This design was run with a modified .lib file in place of the original IHP SG13G2 PDK's. Gate delays, capacitances and power were changed (see the excerpt below), so these are not the results of the original IHP SG13G2. The PDK's .lef, .gds and wire RC files are unchanged.

<file path="src/rtl/vga_timing_pkg.sv">
`default_nettype none
// ============================================================================
// Module      : vga_timing_pkg
// Description : Shared 640x480@60 timing constants, coordinate/colour types
//               and a small span helper for the VGA timing controller and
//               the pixel generator.
// Revision    : 1.0 - initial release
// ============================================================================
package vga_timing_pkg;

  localparam int unsigned C_COORD_W = 10;

  typedef logic [C_COORD_W-1:0] coord_t;

  // 8-bit colour as driven on the connector: {red[2:0], green[2:0], blue[1:0]}
  typedef struct packed {
    logic [2:0] red;
    logic [2:0] green;
    logic [1:0] blue;
  } rgb_t;

  localparam int unsigned C_H_VISIBLE = 640;
  localparam int unsigned C_H_FP      = 16;
  localparam int unsigned C_H_SYNC    = 96;
  localparam int unsigned C_H_BP      = 48;
  localparam int unsigned C_V_VISIBLE = 480;
  localparam int unsigned C_V_FP      = 10;
  localparam int unsigned C_V_SYNC    = 2;
  localparam int unsigned C_V_BP      = 33;

  localparam int unsigned C_H_TOTAL      = C_H_VISIBLE + C_H_FP + C_H_SYNC + C_H_BP;
  localparam int unsigned C_V_TOTAL      = C_V_VISIBLE + C_V_FP + C_V_SYNC + C_V_BP;
  localparam int unsigned C_H_SYNC_START = C_H_VISIBLE + C_H_FP;
  localparam int unsigned C_H_SYNC_END   = C_H_SYNC_START + C_H_SYNC - 1;
  localparam int unsigned C_V_SYNC_START = C_V_VISIBLE + C_V_FP;
  localparam int unsigned C_V_SYNC_END   = C_V_SYNC_START + C_V_SYNC - 1;

  // True when pos lies in the inclusive range [first, last]
  function automatic logic in_span(coord_t pos, coord_t first, coord_t last);
    return (pos >= first) && (pos <= last);
  endfunction

endpackage
`default_nettype wire

</file>
<file path="src/rtl/vga_timing_ctrl_if.sv">
`default_nettype none
// ============================================================================
// Module      : vga_timing_ctrl_if
// Description : Pixel-request / display bundle between the timing controller
//               (master) and the pixel generator + connector (slave).
// Revision    : 1.0 - initial release
// ============================================================================
interface vga_timing_ctrl_if;
  import vga_timing_pkg::*;

  logic [7:0] next_color;
  logic       req;
  coord_t     col;
  coord_t     row;
  logic       hsync;
  logic       vsync;
  logic [2:0] red;
  logic [2:0] green;
  logic [1:0] blue;
  logic       frame_start;

  modport master (
    input  next_color,
    output req, col, row, hsync, vsync, red, green, blue, frame_start
  );

  modport slave (
    output next_color,
    input  req, col, row, hsync, vsync, red, green, blue, frame_start
  );

endinterface
`default_nettype wire

</file>
<file path="src/rtl/vga_axis_counter.sv">
`default_nettype none
// ============================================================================
// Module      : vga_axis_counter
// Description : One timing axis: counts 0..max on inc, wraps to 0, and flags
//               the wrapping increment so the next axis can advance.
// Revision    : 1.0 - initial release
// ============================================================================
module vga_axis_counter
  import vga_timing_pkg::*;
(
  input  logic   clk,
  input  logic   rst,
  input  logic   inc,
  input  coord_t max,
  output coord_t count,
  output logic   wrap
);

  coord_t count_q;
  coord_t count_d;

  // A value at or above max wraps, so nothing outside 0..max survives an inc
  assign wrap = inc && (count_q >= max);

  // Next count: hold, step, or wrap to zero
  always_comb begin
    count_d = count_q;
    if (inc) begin
      count_d = wrap ? '0 : count_q + coord_t'(1);
    end
  end

  // Count register with synchronous reset to the axis origin
  always_ff @(posedge clk) begin
    if (rst) begin
      count_q <= '0;
    end else begin
      count_q <= count_d;
    end
  end

  assign count = count_q;

endmodule
`default_nettype wire

</file>
<file path="src/rtl/vga_timing_ctrl.sv">
`default_nettype none
// ============================================================================
// Module      : vga_timing_ctrl
// Description : VGA raster timing at half the clk rate. Issues one pixel
//               request per visible pixel, registers the returned colour
//               together with hsync/vsync so all display outputs stay aligned.
// Revision    : 1.0 - initial release
// ============================================================================
module vga_timing_ctrl
  import vga_timing_pkg::*;
#(
  parameter int unsigned H_VISIBLE = C_H_VISIBLE,
  parameter int unsigned H_FP      = C_H_FP,
  parameter int unsigned H_SYNC    = C_H_SYNC,
  parameter int unsigned H_BP      = C_H_BP,
  parameter int unsigned V_VISIBLE = C_V_VISIBLE,
  parameter int unsigned V_FP      = C_V_FP,
  parameter int unsigned V_SYNC    = C_V_SYNC,
  parameter int unsigned V_BP      = C_V_BP
) (
  input  logic               clk,
  input  logic               rst,
  vga_timing_ctrl_if.master  bus
);

  localparam coord_t C_H_VIS   = coord_t'(H_VISIBLE);
  localparam coord_t C_V_VIS   = coord_t'(V_VISIBLE);
  localparam coord_t C_H_MAX   = coord_t'(H_VISIBLE + H_FP + H_SYNC + H_BP - 1);
  localparam coord_t C_V_MAX   = coord_t'(V_VISIBLE + V_FP + V_SYNC + V_BP - 1);
  localparam coord_t C_HS_FRST = coord_t'(H_VISIBLE + H_FP);
  localparam coord_t C_HS_LAST = coord_t'(H_VISIBLE + H_FP + H_SYNC - 1);
  localparam coord_t C_VS_FRST = coord_t'(V_VISIBLE + V_FP);
  localparam coord_t C_VS_LAST = coord_t'(V_VISIBLE + V_FP + V_SYNC - 1);

  logic   phase_q, phase_d;
  logic   tick;
  coord_t hcnt, vcnt;
  logic   h_wrap;
  // The frame is sequenced entirely by the horizontal wrap; the vertical
  // wrap flag has no consumer here.
  logic   v_wrap_unused;
  logic   visible;
  rgb_t   rgb_q, rgb_d;
  logic   hsync_q, hsync_d;
  logic   vsync_q, vsync_d;

  // Pixel strobe: every second clk, first one on the clk after reset release
  assign tick = phase_q;

  vga_axis_counter u_hcnt (
    .clk   (clk),
    .rst   (rst),
    .inc   (tick),
    .max   (C_H_MAX),
    .count (hcnt),
    .wrap  (h_wrap)
  );

  vga_axis_counter u_vcnt (
    .clk   (clk),
    .rst   (rst),
    .inc   (h_wrap),
    .max   (C_V_MAX),
    .count (vcnt),
    .wrap  (v_wrap_unused)
  );

  assign visible = (hcnt < C_H_VIS) && (vcnt < C_V_VIS);

  // Next display state: captured only on tick clks, held otherwise
  always_comb begin
    phase_d = ~phase_q;
    rgb_d   = rgb_q;
    hsync_d = hsync_q;
    vsync_d = vsync_q;
    if (tick) begin
      rgb_d   = visible ? rgb_t'(bus.next_color) : '0;
      hsync_d = ~in_span(hcnt, C_HS_FRST, C_HS_LAST);
      vsync_d = ~in_span(vcnt, C_VS_FRST, C_VS_LAST);
    end
  end

  // Phase and display registers; reset blanks the screen with syncs idle
  always_ff @(posedge clk) begin
    if (rst) begin
      phase_q <= 1'b0;
      rgb_q   <= '0;
      hsync_q <= 1'b1;
      vsync_q <= 1'b1;
    end else begin
      phase_q <= phase_d;
      rgb_q   <= rgb_d;
      hsync_q <= hsync_d;
      vsync_q <= vsync_d;
    end
  end

  assign bus.req         = tick && visible;
  assign bus.frame_start = tick && (hcnt == '0) && (vcnt == '0);
  assign bus.col         = hcnt;
  assign bus.row         = vcnt;
  assign bus.hsync       = hsync_q;
  assign bus.vsync       = vsync_q;
  assign bus.red         = rgb_q.red;
  assign bus.green       = rgb_q.green;
  assign bus.blue        = rgb_q.blue;

endmodule
`default_nettype wire
</file>
<file path="src/flat_wrapper.sv">
// flat-port wrapper written by rule: the top's interface ports become plain ports
module vga_timing_ctrl_flat import vga_timing_pkg::*;
#(
  parameter int unsigned H_VISIBLE = C_H_VISIBLE,
  parameter int unsigned H_FP      = C_H_FP,
  parameter int unsigned H_SYNC    = C_H_SYNC,
  parameter int unsigned H_BP      = C_H_BP,
  parameter int unsigned V_VISIBLE = C_V_VISIBLE,
  parameter int unsigned V_FP      = C_V_FP,
  parameter int unsigned V_SYNC    = C_V_SYNC,
  parameter int unsigned V_BP      = C_V_BP
)
  (clk, rst, bus_next_color, bus_req, bus_col, bus_row, bus_hsync, bus_vsync, bus_red, bus_green, bus_blue, bus_frame_start);
  vga_timing_ctrl_if bus_i ();
  input  logic clk;
  input  logic rst;
  input wire logic [$bits(bus_i.next_color)-1:0] bus_next_color;
  output wire logic [$bits(bus_i.req)-1:0] bus_req;
  output wire logic [$bits(bus_i.col)-1:0] bus_col;
  output wire logic [$bits(bus_i.row)-1:0] bus_row;
  output wire logic [$bits(bus_i.hsync)-1:0] bus_hsync;
  output wire logic [$bits(bus_i.vsync)-1:0] bus_vsync;
  output wire logic [$bits(bus_i.red)-1:0] bus_red;
  output wire logic [$bits(bus_i.green)-1:0] bus_green;
  output wire logic [$bits(bus_i.blue)-1:0] bus_blue;
  output wire logic [$bits(bus_i.frame_start)-1:0] bus_frame_start;
  assign bus_i.next_color = bus_next_color;
  assign bus_req = bus_i.req;
  assign bus_col = bus_i.col;
  assign bus_row = bus_i.row;
  assign bus_hsync = bus_i.hsync;
  assign bus_vsync = bus_i.vsync;
  assign bus_red = bus_i.red;
  assign bus_green = bus_i.green;
  assign bus_blue = bus_i.blue;
  assign bus_frame_start = bus_i.frame_start;
  vga_timing_ctrl #(.H_VISIBLE(H_VISIBLE), .H_FP(H_FP), .H_SYNC(H_SYNC), .H_BP(H_BP), .V_VISIBLE(V_VISIBLE), .V_FP(V_FP), .V_SYNC(V_SYNC), .V_BP(V_BP)) u_core (.clk(clk), .rst(rst), .bus(bus_i));
endmodule
</file>
<file path="config.mk">
export PLATFORM = ihp-sg13g2
export DESIGN_NAME = vga_timing_ctrl_flat
export DESIGN_NICKNAME = d
export VERILOG_FILES = /design/src/rtl/vga_timing_pkg.sv /design/src/rtl/vga_timing_ctrl_if.sv /design/src/rtl/vga_axis_counter.sv /design/src/rtl/vga_timing_ctrl.sv /design/src/flat_wrapper.sv
export SDC_FILE = /design/constraint.sdc
export NUM_CORES = 1
export LEC_CHECK = 0
export BUFFER_PORTS_ARGS = -buffer_cell sg13g2_buf_2
export CAP_MARGIN = 20
export CELL_PAD_IN_SITES_DETAIL_PLACEMENT = 0
export CELL_PAD_IN_SITES_GLOBAL_PLACEMENT = 1
export CORE_MARGIN = 20
export CORE_UTILIZATION = 43
export DETAILED_ROUTE_END_ITERATION = 8
export LIB_FILES = /design/modified/sg13g2_stdcell_typ_1p20V_25C.lib
export PLACE_DENSITY = 0.9
export SLEW_MARGIN = 5
export SYNTH_ARGS = -nofsm -noshare
export SYNTH_HDL_FRONTEND = slang
export SYNTH_SLANG_ARGS = --single-unit
export TNS_END_PERCENT = 5
</file>
<file path="constraint.sdc">
create_clock -name clk -period 1.1 [get_ports clk]
set_input_delay 0.055 -clock clk [delete_from_list [all_inputs] [get_ports clk]]
set_output_delay 0.055 -clock clk [all_outputs]
set_load 0.02 [all_outputs]
</file>
<file path="ihp-sg13g2_excerpts/config.mk">
# Excerpt of ihp-sg13g2/config.mk
# The design's config.mk overrides what is set with ?=.
export DONT_USE_CELLS += \
sg13g2_lgcp_1 \
sg13g2_sighold \
sg13g2_slgcp_1 \
sg13g2_dfrbp_2
export IO_PLACER_V ?= Metal2
export IO_PLACER_H ?= Metal3
export CORE_MARGIN ?= 17.5
export PLACE_DENSITY ?= 0.65
export MIN_ROUTING_LAYER    ?= Metal2
export MAX_ROUTING_LAYER    ?= Metal5
</file>
<file path="ihp-sg13g2_excerpts/tech.lef">
# Excerpt of ihp-sg13g2/lef/sg13g2_tech.lef
LAYER Metal2
  TYPE ROUTING ;
  DIRECTION VERTICAL ;
  PITCH 0.48 ;
  WIDTH 0.20 ;
END Metal2
LAYER Metal3
  TYPE ROUTING ;
  DIRECTION HORIZONTAL ;
  PITCH 0.42 ;
  WIDTH 0.20 ;
END Metal3
LAYER Metal4
  TYPE ROUTING ;
  DIRECTION VERTICAL ;
  PITCH 0.48 ;
  WIDTH 0.20 ;
END Metal4
LAYER Metal5
  TYPE ROUTING ;
  DIRECTION HORIZONTAL ;
  PITCH 0.42 ;
  WIDTH 0.20 ;
END Metal5
# Excerpt of ihp-sg13g2/lef/sg13g2_stdcell.lef
SITE CoreSite
  CLASS CORE ;
  SIZE 0.48 BY 3.78 ;
END CoreSite
</file>
<file path="ihp-sg13g2_excerpts/setRC.tcl">
# Excerpt of ihp-sg13g2/setRC.tcl
# Resistance in kohm and capacitance in pF, per um of wire. Final timing uses extracted values instead.
set_layer_rc -layer Metal2 -resistance 2.53519E-03 -capacitance 1.69121E-04
set_layer_rc -layer Metal3 -resistance 1.54329E-03 -capacitance 1.82832E-04
set_layer_rc -layer Metal4 -resistance 6.31424E-04 -capacitance 1.66454E-04
set_layer_rc -layer Metal5 -resistance 6.84051E-04 -capacitance 8.57431E-05
set_wire_rc -signal -resistance 2.07259E-03 -capacitance 1.73072E-04
set_wire_rc -clock -resistance 2.48603E-03 -capacitance 1.44812E-04
</file>
<file path="ihp-sg13g2_excerpts/modified/cells.lib">
/* modified .lib: these are not the original PDK's values */
/* Excerpt of the modified library that the flow read. It holds, for a selection of cell families,
   the type with the most instances after synthesis of run 1. Some cells of the worst setup path
   after synthesis of run 1 are included. Some of that path's arcs have their delay table, with only
   the index points near the path's slews and loads. Further tables are examples, with their first
   few index points only. Everything else is left out. */
/* /design/modified/sg13g2_stdcell_typ_1p20V_25C.lib (modified) */
library (sg13g2_stdcell_typ_1p20V_25C) {
  delay_model : table_lookup;
  capacitive_load_unit (1,pf);
  leakage_power_unit : "1pW";
  time_unit : "1ns";
  voltage_unit : "1V";
  nom_voltage : 1.2;
  power_lut_template (POWER_7x7ds1) {
    variable_1 : input_transition_time;
    variable_2 : total_output_net_capacitance;
  }
  lu_table_template (TIMING_DELAY_7x7ds1) {
    variable_1 : input_net_transition;
    variable_2 : total_output_net_capacitance;
  }
  power_lut_template (passive_POWER_7x1ds1) {
    variable_1 : input_transition_time;
  }
  cell (sg13g2_a21oi_1) {
    area : 9.072;
    cell_leakage_power : 95.0159;
    pin (Y) {
      direction : "output";
      function : "!((A1*A2)+B1)";
      timing () {
        related_pin : "A2";
        timing_sense : negative_unate;
        timing_type : combinational;
        cell_rise (TIMING_DELAY_7x7ds1) {
          index_1 ("0.0186, 0.0966");
          index_2 ("0.001, 0.0234, 0.039");
          values ( \
            "0.0538466, 0.182722, 0.271262", \
            "0.081462, 0.215244, 0.303922" \
          );
        }
      }
    }
    pin (A1) {
      direction : "input";
      capacitance : 0.00409893;
      rise_capacitance : 0.00406085;
      fall_capacitance : 0.00413701;
    }
    pin (A2) {
      direction : "input";
      capacitance : 0.00414731;
      rise_capacitance : 0.00421032;
      fall_capacitance : 0.0040843;
    }
    pin (B1) {
      direction : "input";
      capacitance : 0.00391447;
      rise_capacitance : 0.00401037;
      fall_capacitance : 0.00381859;
    }
  }
  cell (sg13g2_a21oi_2) {
    area : 14.5152;
    pin (Y) {
      direction : "output";
      function : "!((A1*A2)+B1)";
      timing () {
        related_pin : "A1";
        timing_sense : negative_unate;
        timing_type : combinational;
        cell_fall (TIMING_DELAY_7x7ds1) {
          index_1 ("0.174, 0.3294");
          index_2 ("0.001, 0.0468");
          values ( \
            "0.079052, 0.208239", \
            "0.101869, 0.26545" \
          );
        }
      }
    }
    pin (A1) {
      direction : "input";
      capacitance : 0.00790573;
      rise_capacitance : 0.00783103;
      fall_capacitance : 0.00798043;
    }
    pin (A2) {
      direction : "input";
      capacitance : 0.00826918;
      rise_capacitance : 0.00839305;
      fall_capacitance : 0.00814531;
    }
    pin (B1) {
      direction : "input";
      capacitance : 0.00767055;
      rise_capacitance : 0.00786304;
      fall_capacitance : 0.00747804;
    }
  }
  cell (sg13g2_and4_1) {
    area : 14.5152;
    cell_leakage_power : 183.81;
    pin (X) {
      direction : "output";
      function : "(A*B*C*D)";
      timing () {
        related_pin : "A";
        timing_sense : positive_unate;
        timing_type : combinational;
        cell_rise (TIMING_DELAY_7x7ds1) {
          index_1 ("0.0186, 0.0966");
          index_2 ("0.001, 0.0234");
          values ( \
            "0.0637185, 0.110124", \
            "0.0805616, 0.127351" \
          );
        }
      }
    }
    pin (A) {
      direction : "input";
      capacitance : 0.00300961;
      rise_capacitance : 0.00299263;
      fall_capacitance : 0.00302659;
    }
    pin (B) {
      direction : "input";
      capacitance : 0.00316965;
      rise_capacitance : 0.00321343;
      fall_capacitance : 0.00312586;
    }
    pin (C) {
      direction : "input";
      capacitance : 0.00316381;
      rise_capacitance : 0.00321941;
      fall_capacitance : 0.00310821;
    }
    pin (D) {
      direction : "input";
      capacitance : 0.00317392;
      rise_capacitance : 0.00324151;
      fall_capacitance : 0.00310632;
    }
  }
  cell (sg13g2_buf_1) {
    area : 7.2576;
    cell_leakage_power : 82.7377;
    pin (X) {
      direction : "output";
      function : "A";
      timing () {
        related_pin : "A";
        timing_sense : positive_unate;
        timing_type : combinational;
        cell_rise (TIMING_DELAY_7x7ds1) {
          index_1 ("0.0186, 0.0966, 0.174");
          index_2 ("0.001, 0.0234");
          values ( \
            "0.0347906, 0.0807205", \
            "0.058082, 0.10446", \
            "0.0726516, 0.119545" \
          );
        }
      }
    }
    pin (A) {
      direction : "input";
      capacitance : 0.00287451;
      rise_capacitance : 0.00291177;
      fall_capacitance : 0.00283724;
    }
  }
  cell (sg13g2_dfrbpq_1) {
    area : 48.9888;
    cell_leakage_power : 357.361;
    pin (Q) {
      direction : "output";
      function : "IQ";
      timing () {
        related_pin : "CLK";
        timing_sense : non_unate;
        timing_type : rising_edge;
        cell_fall (TIMING_DELAY_7x7ds1) {
          index_1 ("0.0186, 0.0966");
          index_2 ("0.039, 0.0648");
          values ( \
            "0.151113, 0.186533", \
            "0.174594, 0.209995" \
          );
        }
      }
    }
    pin (CLK) {
      direction : "input";
      capacitance : 0.00326822;
      rise_capacitance : 0.00350383;
      fall_capacitance : 0.00299334;
      internal_power () {
        rise_power (passive_POWER_7x1ds1) {
          index_1 ("0.0186, 0.0966");
          values ( \
            "0.00740136, 0.00714254" \
          );
        }
      }
    }
    pin (D) {
      direction : "input";
      capacitance : 0.00167515;
      rise_capacitance : 0.00166325;
      fall_capacitance : 0.00168707;
    }
    pin (RESET_B) {
      direction : "input";
      capacitance : 0.00600226;
      rise_capacitance : 0.00601398;
      fall_capacitance : 0.00599249;
    }
    ff (IQ,IQN) {
      clear : "RESET_B'";
      clocked_on : "CLK";
      next_state : "D";
    }
  }
  cell (sg13g2_inv_1) {
    area : 5.4432;
    cell_leakage_power : 54.8128;
    pin (Y) {
      direction : "output";
      function : "!(A)";
      timing () {
        related_pin : "A";
        timing_sense : negative_unate;
        timing_type : combinational;
        cell_rise (TIMING_DELAY_7x7ds1) {
          index_1 ("0.0186, 0.0966");
          index_2 ("0.001, 0.0234, 0.039");
          values ( \
            "0.0170687, 0.0704644, 0.106354", \
            "0.0330617, 0.105725, 0.143044" \
          );
        }
      }
    }
    pin (A) {
      direction : "input";
      capacitance : 0.00321154;
      rise_capacitance : 0.0032695;
      fall_capacitance : 0.0031536;
    }
  }
  cell (sg13g2_nand2_1) {
    area : 7.2576;
    cell_leakage_power : 95.0574;
    pin (Y) {
      direction : "output";
      function : "!(A*B)";
      timing () {
        related_pin : "A";
        timing_sense : negative_unate;
        timing_type : combinational;
        cell_rise (TIMING_DELAY_7x7ds1) {
          index_1 ("0.0186, 0.0966, 0.174");
          index_2 ("0.001, 0.0234");
          values ( \
            "0.0184016, 0.0703568", \
            "0.0354015, 0.104906", \
            "0.0438852, 0.132279" \
          );
        }
      }
      internal_power () {
        related_pin : "B";
        rise_power (POWER_7x7ds1) {
          index_1 ("0.0186, 0.0966, 0.174");
          index_2 ("0.001, 0.0234");
          values ( \
            "0.00205242, 0.00220766", \
            "0.00189191, 0.00206443", \
            "0.00201432, 0.00199954" \
          );
        }
      }
    }
    pin (A) {
      direction : "input";
      capacitance : 0.00349198;
      rise_capacitance : 0.00354244;
      fall_capacitance : 0.00344151;
    }
    pin (B) {
      direction : "input";
      capacitance : 0.00360353;
      rise_capacitance : 0.0037462;
      fall_capacitance : 0.00346084;
    }
  }
  cell (sg13g2_nor2_1) {
    area : 7.2576;
    cell_leakage_power : 68.8265;
    pin (Y) {
      direction : "output";
      function : "!(A+B)";
    }
    pin (A) {
      direction : "input";
      capacitance : 0.00367922;
      rise_capacitance : 0.00364474;
      fall_capacitance : 0.00371371;
    }
    pin (B) {
      direction : "input";
      capacitance : 0.00353206;
      rise_capacitance : 0.00362125;
      fall_capacitance : 0.00344286;
    }
  }
  cell (sg13g2_nor4_2) {
    area : 21.7728;
    pin (Y) {
      direction : "output";
      function : "!(A+B+C+D)";
      timing () {
        related_pin : "A";
        timing_sense : negative_unate;
        timing_type : combinational;
        cell_rise (TIMING_DELAY_7x7ds1) {
          index_1 ("0.0966, 0.174");
          index_2 ("0.001, 0.0468");
          values ( \
            "0.13666, 0.41212", \
            "0.153314, 0.431654" \
          );
        }
      }
    }
    pin (A) {
      direction : "input";
      capacitance : 0.00696824;
      rise_capacitance : 0.00688774;
      fall_capacitance : 0.00704873;
    }
    pin (B) {
      direction : "input";
      capacitance : 0.00691776;
      rise_capacitance : 0.00689677;
      fall_capacitance : 0.00693874;
    }
    pin (C) {
      direction : "input";
      capacitance : 0.00686319;
      rise_capacitance : 0.00689718;
      fall_capacitance : 0.0068292;
    }
    pin (D) {
      direction : "input";
      capacitance : 0.0066961;
      rise_capacitance : 0.0069196;
      fall_capacitance : 0.0064726;
    }
  }
  cell (sg13g2_o21ai_1) {
    area : 9.072;
    cell_leakage_power : 153.234;
    pin (Y) {
      direction : "output";
      function : "!((A1+A2)*B1)";
      timing () {
        related_pin : "A1";
        timing_sense : negative_unate;
        timing_type : combinational;
        cell_rise (TIMING_DELAY_7x7ds1) {
          index_1 ("0.0186, 0.0966, 0.174");
          index_2 ("0.001, 0.0234");
          values ( \
            "0.0574837, 0.192319", \
            "0.0819995, 0.220188", \
            "0.0979402, 0.244038" \
          );
        }
      }
    }
    pin (A1) {
      direction : "input";
      capacitance : 0.00337155;
      rise_capacitance : 0.00346418;
      fall_capacitance : 0.00327892;
    }
    pin (A2) {
      direction : "input";
      capacitance : 0.0033406;
      rise_capacitance : 0.00352754;
      fall_capacitance : 0.00315366;
    }
    pin (B1) {
      direction : "input";
      capacitance : 0.00320963;
      rise_capacitance : 0.00329962;
      fall_capacitance : 0.00311964;
    }
  }
  cell (sg13g2_or4_1) {
    area : 14.5152;
    cell_leakage_power : 107.975;
    pin (X) {
      direction : "output";
      function : "(A+B+C+D)";
      timing () {
        related_pin : "C";
        timing_sense : positive_unate;
        timing_type : combinational;
        cell_fall (TIMING_DELAY_7x7ds1) {
          index_1 ("0.0966, 0.174, 0.3294");
          index_2 ("0.001, 0.0234");
          values ( \
            "0.166923, 0.242854", \
            "0.185511, 0.262186", \
            "0.215088, 0.294357" \
          );
        }
      }
      internal_power () {
        related_pin : "D";
        rise_power (POWER_7x7ds1) {
          index_1 ("0.0186, 0.0966, 0.174");
          index_2 ("0.001, 0.0234, 0.039");
          values ( \
            "0.00384074, 0.00414212, 0.00414393", \
            "0.00369458, 0.0039258, 0.00399224", \
            "0.00365474, 0.00382461, 0.00386029" \
          );
        }
      }
    }
    pin (A) {
      direction : "input";
      capacitance : 0.00248434;
      rise_capacitance : 0.00249698;
      fall_capacitance : 0.00247169;
    }
    pin (B) {
      direction : "input";
      capacitance : 0.00239726;
      rise_capacitance : 0.00243096;
      fall_capacitance : 0.00236358;
    }
    pin (C) {
      direction : "input";
      capacitance : 0.00236581;
      rise_capacitance : 0.00241476;
      fall_capacitance : 0.00231688;
    }
    pin (D) {
      direction : "input";
      capacitance : 0.002287;
      rise_capacitance : 0.00238711;
      fall_capacitance : 0.00218689;
    }
  }
  cell (sg13g2_tiehi) {
    area : 7.2576;
    cell_leakage_power : 69.0987;
    pin (L_HI) {
      direction : "output";
      function : "1";
    }
  }
  cell (sg13g2_xor2_1) {
    area : 14.5152;
    cell_leakage_power : 216.236;
    pin (X) {
      direction : "output";
      function : "(A^B)";
      timing () {
        related_pin : "A";
        timing_sense : non_unate;
        timing_type : combinational;
        cell_rise (TIMING_DELAY_7x7ds1) {
          index_1 ("0.0186, 0.0966");
          index_2 ("0.001, 0.0234, 0.039");
          values ( \
            "0.035823, 0.116307, 0.17143", \
            "0.0532772, 0.136498, 0.1918" \
          );
        }
      }
    }
    pin (A) {
      direction : "input";
      capacitance : 0.00718159;
      rise_capacitance : 0.00726706;
      fall_capacitance : 0.0070961;
    }
    pin (B) {
      direction : "input";
      capacitance : 0.00641951;
      rise_capacitance : 0.00652096;
      fall_capacitance : 0.00631806;
    }
  }
}
</file>
The following results are with the modified .lib, not the original.
Use of the excerpt's cells after synthesis of run 1.
Cells by type: dfrbpq_1 (count 31, area 1518.7 µm²); nand2_1 (count 25, area 181.4 µm²); inv_1 (count 16, area 87.1 µm²); o21ai_1 (count 14, area 127.0 µm²); nor2_1 (count 11, area 79.8 µm²); or4_1 (count 10, area 145.2 µm²); and4_1 (count 7, area 101.6 µm²); a21oi_1 (count 7, area 63.5 µm²); buf_1 (count 7, area 50.8 µm²); xor2_1 (count 5, area 72.6 µm²); nor4_2 (count 1, area 21.8 µm²); a21oi_2 (count 1, area 14.5 µm²); tiehi (count 1, area 7.3 µm²); other types (19) (count 61, area 669.4 µm²); total (count 197, area 3140.6 µm²).

Cell delays on the worst setup path before layout of run 1. OpenSTA, ideal clock, no wires.

Path kind: reg-to-reg. Clock arrival at the launching flip-flop: 0.0000 ns.

Arc by arc: dfrbpq_1 (timing arc CLK -> Q, edges rise -> fall, input transition 0.0000 ns, fanout 10, load 0.0530 pF, cell delay 0.1647 ns, output arrival 0.1647 ns); nor4_2 (timing arc A -> Y, edges fall -> rise, input transition 0.1034 ns, fanout 3, load 0.0153 pF, cell delay 0.2243 ns, output arrival 0.3890 ns); a21oi_2 (timing arc A1 -> Y, edges rise -> fall, input transition 0.1919 ns, fanout 9, load 0.0206 pF, cell delay 0.1387 ns, output arrival 0.5277 ns); or4_1 (timing arc C -> X, edges fall -> fall, input transition 0.1028 ns, fanout 1, load 0.0041 pF, cell delay 0.1789 ns, output arrival 0.7066 ns); a21oi_1 (timing arc A2 -> Y, edges fall -> rise, input transition 0.0398 ns, fanout 1, load 0.0017 pF, cell delay 0.0652 ns, output arrival 0.7718 ns).

Data arrival time: 0.7718 ns. Required time: 1.0225 ns. Path slack: 0.2506 ns.

The following results are with the modified .lib, not the original.
==> metrics, run 1 <==
outcome complete, no violations; CTS tree built; first-pass GRT wire length 10100 um; Buf/Inv on CP 1; CTS root buf buf_4; Placement Rows 21; vias in the first global route 1690; Area Overhead vs Synth 24.8%; hold_buf cts 0; peak supply drop 4.43 mV; starting density of the core 0.466; setup_tns 0 ns; final WL 6360 um; synth unique cells 32; Yosys warning total 1; Fillers 392; Final Cycle Share 0.923; initial antenna violation count 0; Worst path slowest cell nor3_1; mapped cell area 3140 um^2; Worst EP arrival 0.96 ns; WL per Instance 22.2 um; Die W 125 um; flop2flop setup slack 0.19 ns; RSZ-0062 raised after global routing false; post-route insts no fill 287; post-synthesis sequential area ratio 0.484; Die Area 15700 um^2; ys flop type dfrbpq_1; CP peak stage delay 0.25 ns; CTS Sinks 31; Final HPWL DP 4940 um; Worst Hold Class input port to flop; largest net degree at the start of global routing 9; vias per inst 5.69; Crit Path Category flop to primary output; crit path cell chain nor3_1 > nand4_1 > nor3_1 > buf_2; antenna-violating nets left 0; Pwr Total 2.13 mW; cells after synthesis 197; final setup violation count 0; DRC errors left 0; maximum clock frequency 985 MHz; worst slew pin tran 0.248 ns; Max H-tree Level 3; Slew Limit Fails 0; max-cap violations 0; Top cell by count, worst path nor3_1; max-fanout violation count 0; Critical Path RT 1.04 ns; area of the multi-input gates 1440 um^2; DIE HEIGHT 125 um; critical path peak fanout 8; Post-CTS Setup Bufs 0; Vias 1632; CP top delay family simple AND/OR/NAND/NOR gates; CTS Buffer Depth 2; Crit. End Element primary output; PwrDens 544 nW/um^2; relative slew slack 0.901; Antenna diodes 0; Num CTS Buffers 9; Clock Latency Late Sink 0.15 ns; Layout Skew 0.00347 ns; Syn Area/Cell 15.9 um^2; I/O pins 42; Initial DRC Count 110; routability cong. 0.539; GRT overflow 0; CP Launch Type flop; Final min period 1.02 ns; cell count after placement 277; gr usage total 0.0580; Yosys reg bits 31; n_taps 0; post_cts resized 0; Core ar. 6740 um^2; fin nets 298; Leak 209 nW; Register Area 1520 um^2; Clock transition at path regs 0.03 ns; share of cells above drive strength 1 0.199; 1st-pass router iterations 4; final hold vios 0; IO buf count 41
==> Yosys cell counts, types with 2 or more instances <==
library cell / instances / share of area
buf_4: 2 / 0.0092
nand3_1: 14 / 0.040
a21oi_1: 7 / 0.020
nor3_1: 3 / 0.0087
and4_1: 7 / 0.032
xor2_1: 5 / 0.023
nand3b_1: 5 / 0.020
o21ai_1: 14 / 0.040
or4_1: 10 / 0.046
nor2_1: 11 / 0.025
nand2_1: 25 / 0.058
nand4_1: 13 / 0.045
dfrbpq_1: 31 / 0.48
and2_1: 2 / 0.0058
and3_1: 4 / 0.016
nor4_1: 4 / 0.014
a21o_1: 2 / 0.0081
buf_1: 7 / 0.016
a22oi_1: 3 / 0.010
inv_1: 16 / 0.028
==> worst reg2reg max path: stages (launching register included) <==
cell and delay (ns):
dfrbpq_1 0.15, nor4_2 0.22, a21oi_2 0.11, buf_1 0.10, or3_2 0.16, o21ai_1 0.08
==> per-stage QoR <==
stage | hold slack [ns] | util | setup WS [ns] | cell area, um^2
after floorplan | 0.139 | - | 0.251 | 3360
after global placement | 0.176 | 0.561 | 0.226 | 3780
after detailed placement | 0.177 | 0.561 | 0.205 | 3780
after CTS | 0.0151 | 0.581 | 0.0871 | 3920
after global routing | 0.0120 | 0.581 | 0.0239 | 3920
final | 0.0158 | 0.581 | 0.0844 | 3920
==> registers in the layout (all words and copies together), names as in the netlist <==
signal / count
u_core.bus.blue: 2
u_core.bus.green: 3
u_core.bus.hsync: 1
u_core.bus.red: 3
u_core.bus.vsync: 1
u_core.phase_q: 1
u_core.u_hcnt.count: 10
u_core.u_vcnt.count: 10
==> layout make-up <==
| class | count | area share |
|---|---|---|
| multi-input cells | 139 | 0.367 |
| inverters | 16 | 0.0222 |
| clock buffers | 10 | 0.0356 |
| repair buffers | 60 | 0.130 |
| tie cells | 31 | 0.0574 |
| flip-flops and latches | 31 | 0.387 |
==> final timing paths <==
kind                          start  cells after the start                      to
max          u_core.u_hcnt.count[4]                      4         bus_frame_start
min                             rst                      2  u_core.u_hcnt.count[0]
max reg2reg  u_core.u_vcnt.count[6]                      5  u_core.u_vcnt.count[4]
min reg2reg       u_core.bus.red[2]                      2       u_core.bus.red[2]
==> report_power, final <==
group | internal [mW] | switching (mW) | total (mW)
logic | 0.124 | 0.235 | 0.360
registers | 1.10 | 0.0853 | 1.18
clock network | 0.295 | 0.297 | 0.592
==> layout by cell type (no fill, tap or decap), drive strengths merged <==
cell type | synthesis | routed
a21oi | 8 | 8
or3 | 2 | 2
nor4 | 5 | 5
nor2b | 1 | 1
a21o | 2 | 2
or2 | 1 | 1
and3 | 4 | 4
xor2 | 5 | 5
inv | 16 | 16
or4 | 11 | 11
nand3 | 14 | 14
buf | 10 | 70
nand4 | 13 | 13
nor2 | 11 | 11
nand3b | 5 | 5
and4 | 7 | 7
nand2 | 26 | 26
xnor2 | 1 | 1
and2 | 2 | 2
tiehi | 1 | 31
dfrbpq | 31 | 31
nor3 | 3 | 3
a221oi | 1 | 1
o21ai | 14 | 14
a22oi | 3 | 3
==> cell families after synthesis <==
kind of cell,synth area share
other,0.00231
flip-flops,0.484
AO/OA/AOI/OAI,0.0884
XOR/XNOR,0.0277
AND/OR/NAND/NOR,0.342
buffers and inverters,0.0560
==> layer usage <==
layer	part of all wire	global-route usage	wire length [um]
Metal5	0	0	0
Metal4	0.036	0.00119	227
Metal3	0.48	0.101	3090
Metal2	0.48	0.134	3050
(Power assumes the default switching activity.)
==> run 2: changes to the inputs <==
Settings changed: ABC_AREA from default to 1, CORE_UTILIZATION 43 to 42.
The following results are with the modified .lib, not the original.
==> metrics, run 2 <==
outcome complete, no violations; top area cells in the synthesized netlist dfrbpq_1, nand2_1, nand3_1; Power Internal 1.37 mW (-9.5%); Final Hold Slack 0.0183 ns (+0.00252 ns); Reg2Reg Launch Point u_core.phase_q; CTS root buf buf_4; Crit. End Element primary output; Layout Skew 0.00412 ns (+0.000650 ns); DIE HEIGHT 125 um (-0.18%); vias per inst 5.04 (-11%); worst slew pin tran 0.324 ns (+0.0756 ns); count leader, synth nand2_1; peak supply drop 3.86 mV (-13%); mapped cell area 3050 um^2 (-2.8%); CP Launch Type flop; routability cong. 0.483 (-10%); Initial DRC Count 54 (-51%); Clock Latency Late Sink 0.16 ns (about the same); part of the power in registers 0.593 (+0.039); hold_buf cts 0 (unchanged); switching power 0.397 mW (-36%); GRT overflow 0 (unchanged); flop2flop setup slack 0.27 ns (+0.08 ns); post-route insts no fill 293 (+2.1%); share of cells above drive strength 1 0.201 (+0.00276); Hold EP u_core.bus.red[1]; starting density of the core 0.453 (-0.0132); CP Launch Point u_core.phase_q; CTS Buffer Depth 2 (unchanged); synth unique cells 26 (-19%); DRC errors left 0 (unchanged); Leak 224 nW (+7.2%); Metal3 WL 2610 um (-16%); Slew Limit Fails 0 (unchanged); Worst Hold Class input port to flop; max-fanout violation count 0 (unchanged); Metal4 WL 94 um (-59%); most frequent cells in the layout nand2_1, buf_2, dfrbpq_1, tiehi, inv_1; Final HPWL DP 4740 um (-3.9%); Switching Share 0.225 (-0.0648); Pwr Total 1.77 mW (-17%); I/O pins 42 (unchanged); gr usage total 0.0562 (-0.00177); largest net degree at the start of global routing 9 (unchanged); Final min period 0.953 ns (-0.0622 ns); Util after Layout 0.557 (-0.0239); Area Overhead vs Synth 23.2%; Fillers 399 (+1.8%); WL per Instance 20.2 um (-8.9%); Clock transition at path regs 0.03 ns (about the same); vias in the first global route 1556 (-7.9%); 1st-pass router iterations 4 (unchanged); Reg-to-Reg End u_core.bus.green[2]; most common cell after layout, fill and taps aside nand2_1; Worst EP arrival 0.90 ns (-0.06 ns); RSZ-0062 raised after global routing false; Die W 125 um (-0.18%); Routed Metal2 length 3220 um (+5.4%); Num CTS Buffers 9 (unchanged); post-synthesis sequential area ratio 0.498 (+0.0141); Final Cycle Share 0.867 (-0.0566); Placement Rows 21 (unchanged); final setup violation count 0 (unchanged); cells after synthesis 209 (+6.1%); final WL 5920 um (-7.0%); post_cts resized 0 (unchanged); clock share of power 0.335 (+0.057); PwrDens 471 nW/um^2 (-13%); Max H-tree Level 3 (unchanged); Vias 1477 (-9.5%); area leader, netlist dfrbpq_1; max-cap violations 0 (unchanged); initial antenna violation count 0 (unchanged); antenna-violating nets left 0 (unchanged); maximum clock frequency 1050 MHz (+6.5%); relative slew slack 0.871 (-0.0302); CTS Sinks 31 (unchanged); Hold Crit Depth 3 (+1); IO buf count 41 (unchanged); Syn Area/Cell 14.6 um^2 (-8.4%); Yosys warning total 1 (unchanged); hold path start bus_next_color[6]; Core ar. 6740 um^2 (unchanged); final hold vios 0 (unchanged); Reg2Reg Depth 7 (+2); fin nets 304 (+2.0%); cell count after placement 283 (+2.2%); Crit Path Category flop to primary output; CTS tree built; Commonest cells post-synth nand2_1, dfrbpq_1, inv_1, nand3_1, nor2_1; setup_tns 0 ns (unchanged); Antenna diodes 0 (unchanged); Critical Path RT 1.04 ns (about the same); Die Area 15700 um^2 (-0.36%); Post-CTS Setup Bufs 0 (unchanged); Logic pwr share 0.072 (-0.097); n_taps 0 (unchanged); Yosys top cell area share 0.498 (+0.0141); Yosys reg bits 31 (unchanged); critical path peak fanout 5 (-3); first-pass GRT wire length 9530 um (-5.4%); ys flop type dfrbpq_1
## run 2: area by class of cell
| type | instances | area (um^2) | area share |
|---|---|---|---|
| Clock buffer | 10 | 140 | 0.0372 |
| Timing Repair Buffer | 49 | 432 | 0.115 |
| Multi-Input combinational cell | 145 | 1280 | 0.342 |
| Sequential cell | 31 | 1520 | 0.404 |
| Inverter | 27 | 160 | 0.0425 |
| Tie cell | 31 | 225 | 0.0598 |
## run 2: how the worst max path moves through the flow
stage / end / slack, ns / cells past startpoint
3_3_place_gp: u_core.bus.green[1] / 0.26 / 7
2_1_floorplan: bus_frame_start / 0.34 / 5
3_5_place_dp: u_core.bus.green[2] / 0.28 / 7
5_1_grt: bus_req / 0.06 / 6
4_1_cts: bus_frame_start / 0.14 / 4
6_report: bus_frame_start / 0.15 / 4
## run 2: worst max-delay path, cell delays in order, from the launching register on
cell,delay [ns]
dfrbpq_1,0.18
buf_1,0.12
nand4_1,0.13
nor4_1,0.21
buf_2,0.11
## run 2: kinds of logic after synthesis
logic type,Yosys count,share of synthesized area
buffers and inverters,32,0.0791
AND/OR/NAND/NOR,135,0.387
other,1,0.00238
flip-flops,31,0.498
XOR/XNOR,2,0.00951
AO/OA/AOI/OAI,8,0.0244
## run 2: stage by stage
step	setup WS (ns)	instance area (um^2)
global placement	0.264	3620
global route	0.0625	3760
floorplan	0.338	3270
finish	0.147	3760
detailed placement	0.275	3620
CTS	0.138	3760
## run 2: per-layer routing
layer   up-vias  part of all wire  global-route usage
Metal5        -                 0                   0
Metal4        0             0.016                   0
Metal3       17              0.44              0.0912
Metal2      624              0.54               0.140
Metal1      836                 -                   -
## run 2: power by group through the flow
| stage | combinational (mW) | clock, mW | sequential (mW) |
|---|---|---|---|
| 3_5_place_dp | 0.128 | 0 | 1.06 |
| 2_1_floorplan | 0.0760 | 0 | 1.07 |
| 3_3_place_gp | 0.130 | 0 | 1.06 |
| 6_report | 0.128 | 0.592 | 1.05 |
| 4_1_cts | 0.129 | 0.614 | 1.05 |
| 5_1_grt | 0.143 | 0.666 | 1.05 |
==> run 3: changes to the inputs <==
Settings changed: CORE_UTILIZATION 42 to 38, GPL_ROUTABILITY_DRIVEN from default to 0, PLACE_DENSITY 0.9 to 0.87.
Clock period 1.1 ns to 0.8 ns, I/O delays scaled along.
The following results are with the modified .lib, not the original.
==> metrics, run 3 (synthesized netlist as in run 2, its figures left out) <==
Final Cycle Share 1.02; post-route insts no fill 312 (+6.5%); most frequent cells in the layout nand2_1, buf_2, tiehi, nand3_1, dfrbpq_1; gr usage total 0.0544 (-0.00180); WL per Instance 20.2 um (about the same); GRT overflow 0 (unchanged); CTS Sinks 31 (unchanged); Max H-tree Level 3 (unchanged); max-fanout violation count 0 (unchanged); failing checks negative setup slack; Initial DRC Count 31 (-43%); Vias 1542 (+4.4%); CP Launch Type flop; Final HPWL DP 5120 um (+8.0%); final hold vios 0 (unchanged); Die Area 16800 um^2 (+7.1%); Area Overhead vs Synth 29.9%; first-pass GRT wire length 9990 um (+4.8%); final WL 6300 um (+6.5%); cell count after placement 291 (+2.8%); Clock Latency Late Sink 0.16 ns (about the same); initial antenna violation count 0 (unchanged); worst slew pin tran 0.194 ns (-0.129 ns); Worst Setup Slack, final -0.0158 ns (-0.162 ns); CTS root buf buf_4; Reg2Reg Launch Point u_core.u_hcnt.count[0]; Antenna diodes 0 (unchanged); Reg-to-Reg End u_core.u_vcnt.count[4]; Reg2Reg Depth 7 (unchanged); Worst EP arrival 0.78 ns (-0.12 ns); Core ar. 7420 um^2 (+10%); Placement Rows 22 (+4.8%); DIE HEIGHT 130 um (+3.5%); CTS tree built; max-cap violations 0 (unchanged); Leak 255 nW (+14%); maximum clock frequency 1230 MHz; RSZ-0062 raised after global routing true; 1st-pass router iterations 4 (unchanged); vias per inst 4.94 (-2.0%); final setup violation count 1 (+1); Num CTS Buffers 9 (unchanged); most common cell after layout, fill and taps aside nand2_1; Slew Limit Fails 0 (unchanged); flop2flop setup slack 0.05 ns (-0.22 ns); relative slew slack 0.922 (+0.0516); hold path start bus_next_color[7]; starting density of the core 0.411 (-0.0415); fin nets 323 (+6.3%); Critical Path RT 0.76 ns (-0.28 ns); Final min period 0.816 ns; setup_tns -0.0158 ns (-0.0158 ns); Worst Hold Class input port to flop; I/O pins 42 (unchanged); DRC errors left 0 (unchanged); PwrDens 618 nW/um^2 (+31%); Die W 130 um (+3.5%); Hold Crit Depth 3 (unchanged); share of cells above drive strength 1 0.250 (+0.0486); Clock transition at path regs 0.03 ns (about the same); largest net degree at the start of global routing 9 (unchanged); peak supply drop 5.88 mV (+52%); Hold EP u_core.bus.red[2]; outcome complete, but fails checks; IO buf count 41 (unchanged); Crit Path Category flop to primary output; vias in the first global route 1662 (+6.8%); antenna-violating nets left 0 (unchanged); Crit. End Element primary output; critical path peak fanout 3 (-2); Layout Skew 0.00363 ns (-0.000496 ns); CTS Buffer Depth 2 (unchanged); n_taps 0 (unchanged)
## run 3: worst max-delay path by stage
| stage | start | to | slack (ns) | cells after the start |
|---|---|---|---|---|
| 2_1_floorplan | u_core.u_hcnt.count[1] | u_core.u_vcnt.count[9] | 0.04 | 8 |
| 3_3_place_gp | u_core.u_hcnt.count[5] | bus_frame_start | 0.009 | 6 |
| 3_5_place_dp | u_core.u_hcnt.count[1] | u_core.u_vcnt.count[8] | 0.03 | 7 |
| 4_1_cts | u_core.u_vcnt.count[4] | bus_frame_start | -0.03 | 5 |
| 5_1_grt | u_core.u_vcnt.count[7] | bus_frame_start | -0.08 | 5 |
| 6_report | u_core.u_vcnt.count[7] | bus_frame_start | -0.02 | 5 |
## run 3: area by class of cell
| cell class | instances | area [um^2] |
|---|---|---|
| fill | 472 | 3460 |
| sequential | 31 | 1530 |
| multi-input combinational | 145 | 1300 |
| timing repair buffer | 68 | 593 |
| tie | 31 | 225 |
| inverter | 27 | 174 |
| clock buffer | 10 | 140 |
## run 3: critical path, cell delays in order, from the launching register on
cell      delay (ns)
dfrbpq_2        0.12
inv_2           0.03
and4_1          0.10
nand4_1         0.10
nor4_2          0.18
buf_2           0.10
## run 3: repair_timing
item | CTS | global route
endpoints found under the setup margin | 2 | 14
gates resized for setup | 11 | 6
setup buffers | 6 | 3
pin swaps | 2 | 4
hold endpoints to repair | 1 | 1
hold buffers | 1 | 1
## run 3: layer usage
metal,GRT usage,routed length [um],vias to the layer above
Metal5,0,0,-
Metal4,0.00138,112,0
Metal3,0.0858,2640,24
Metal2,0.137,3540,646
Metal1,-,-,872
## run 3: power breakdown
group | switching, mW | total [mW] | internal (mW)
sequential | 0.0183 | 1.45 | 1.43
combinational | 0.124 | 0.191 | 0.0670
clock | 0.407 | 0.813 | 0.406
total | 0.550 | 2.45 | 1.90
## run 3: per-stage QoR
stage | util | hold WS [ns] | area, um^2 | setup slack, ns | power (mW)
global placement | 0.496 | 0.161 | 3680 | 0.00932 | 1.64
finish | 0.534 | 0.00718 | 3960 | -0.0158 | 2.45
floorplan | - | 0.101 | 3270 | 0.0427 | 1.57
detailed placement | 0.496 | 0.163 | 3680 | 0.0334 | 1.64
global route | 0.534 | 0.00121 | 3960 | -0.0768 | 2.57
CTS | 0.527 | 0.000547 | 3910 | -0.0280 | 2.47
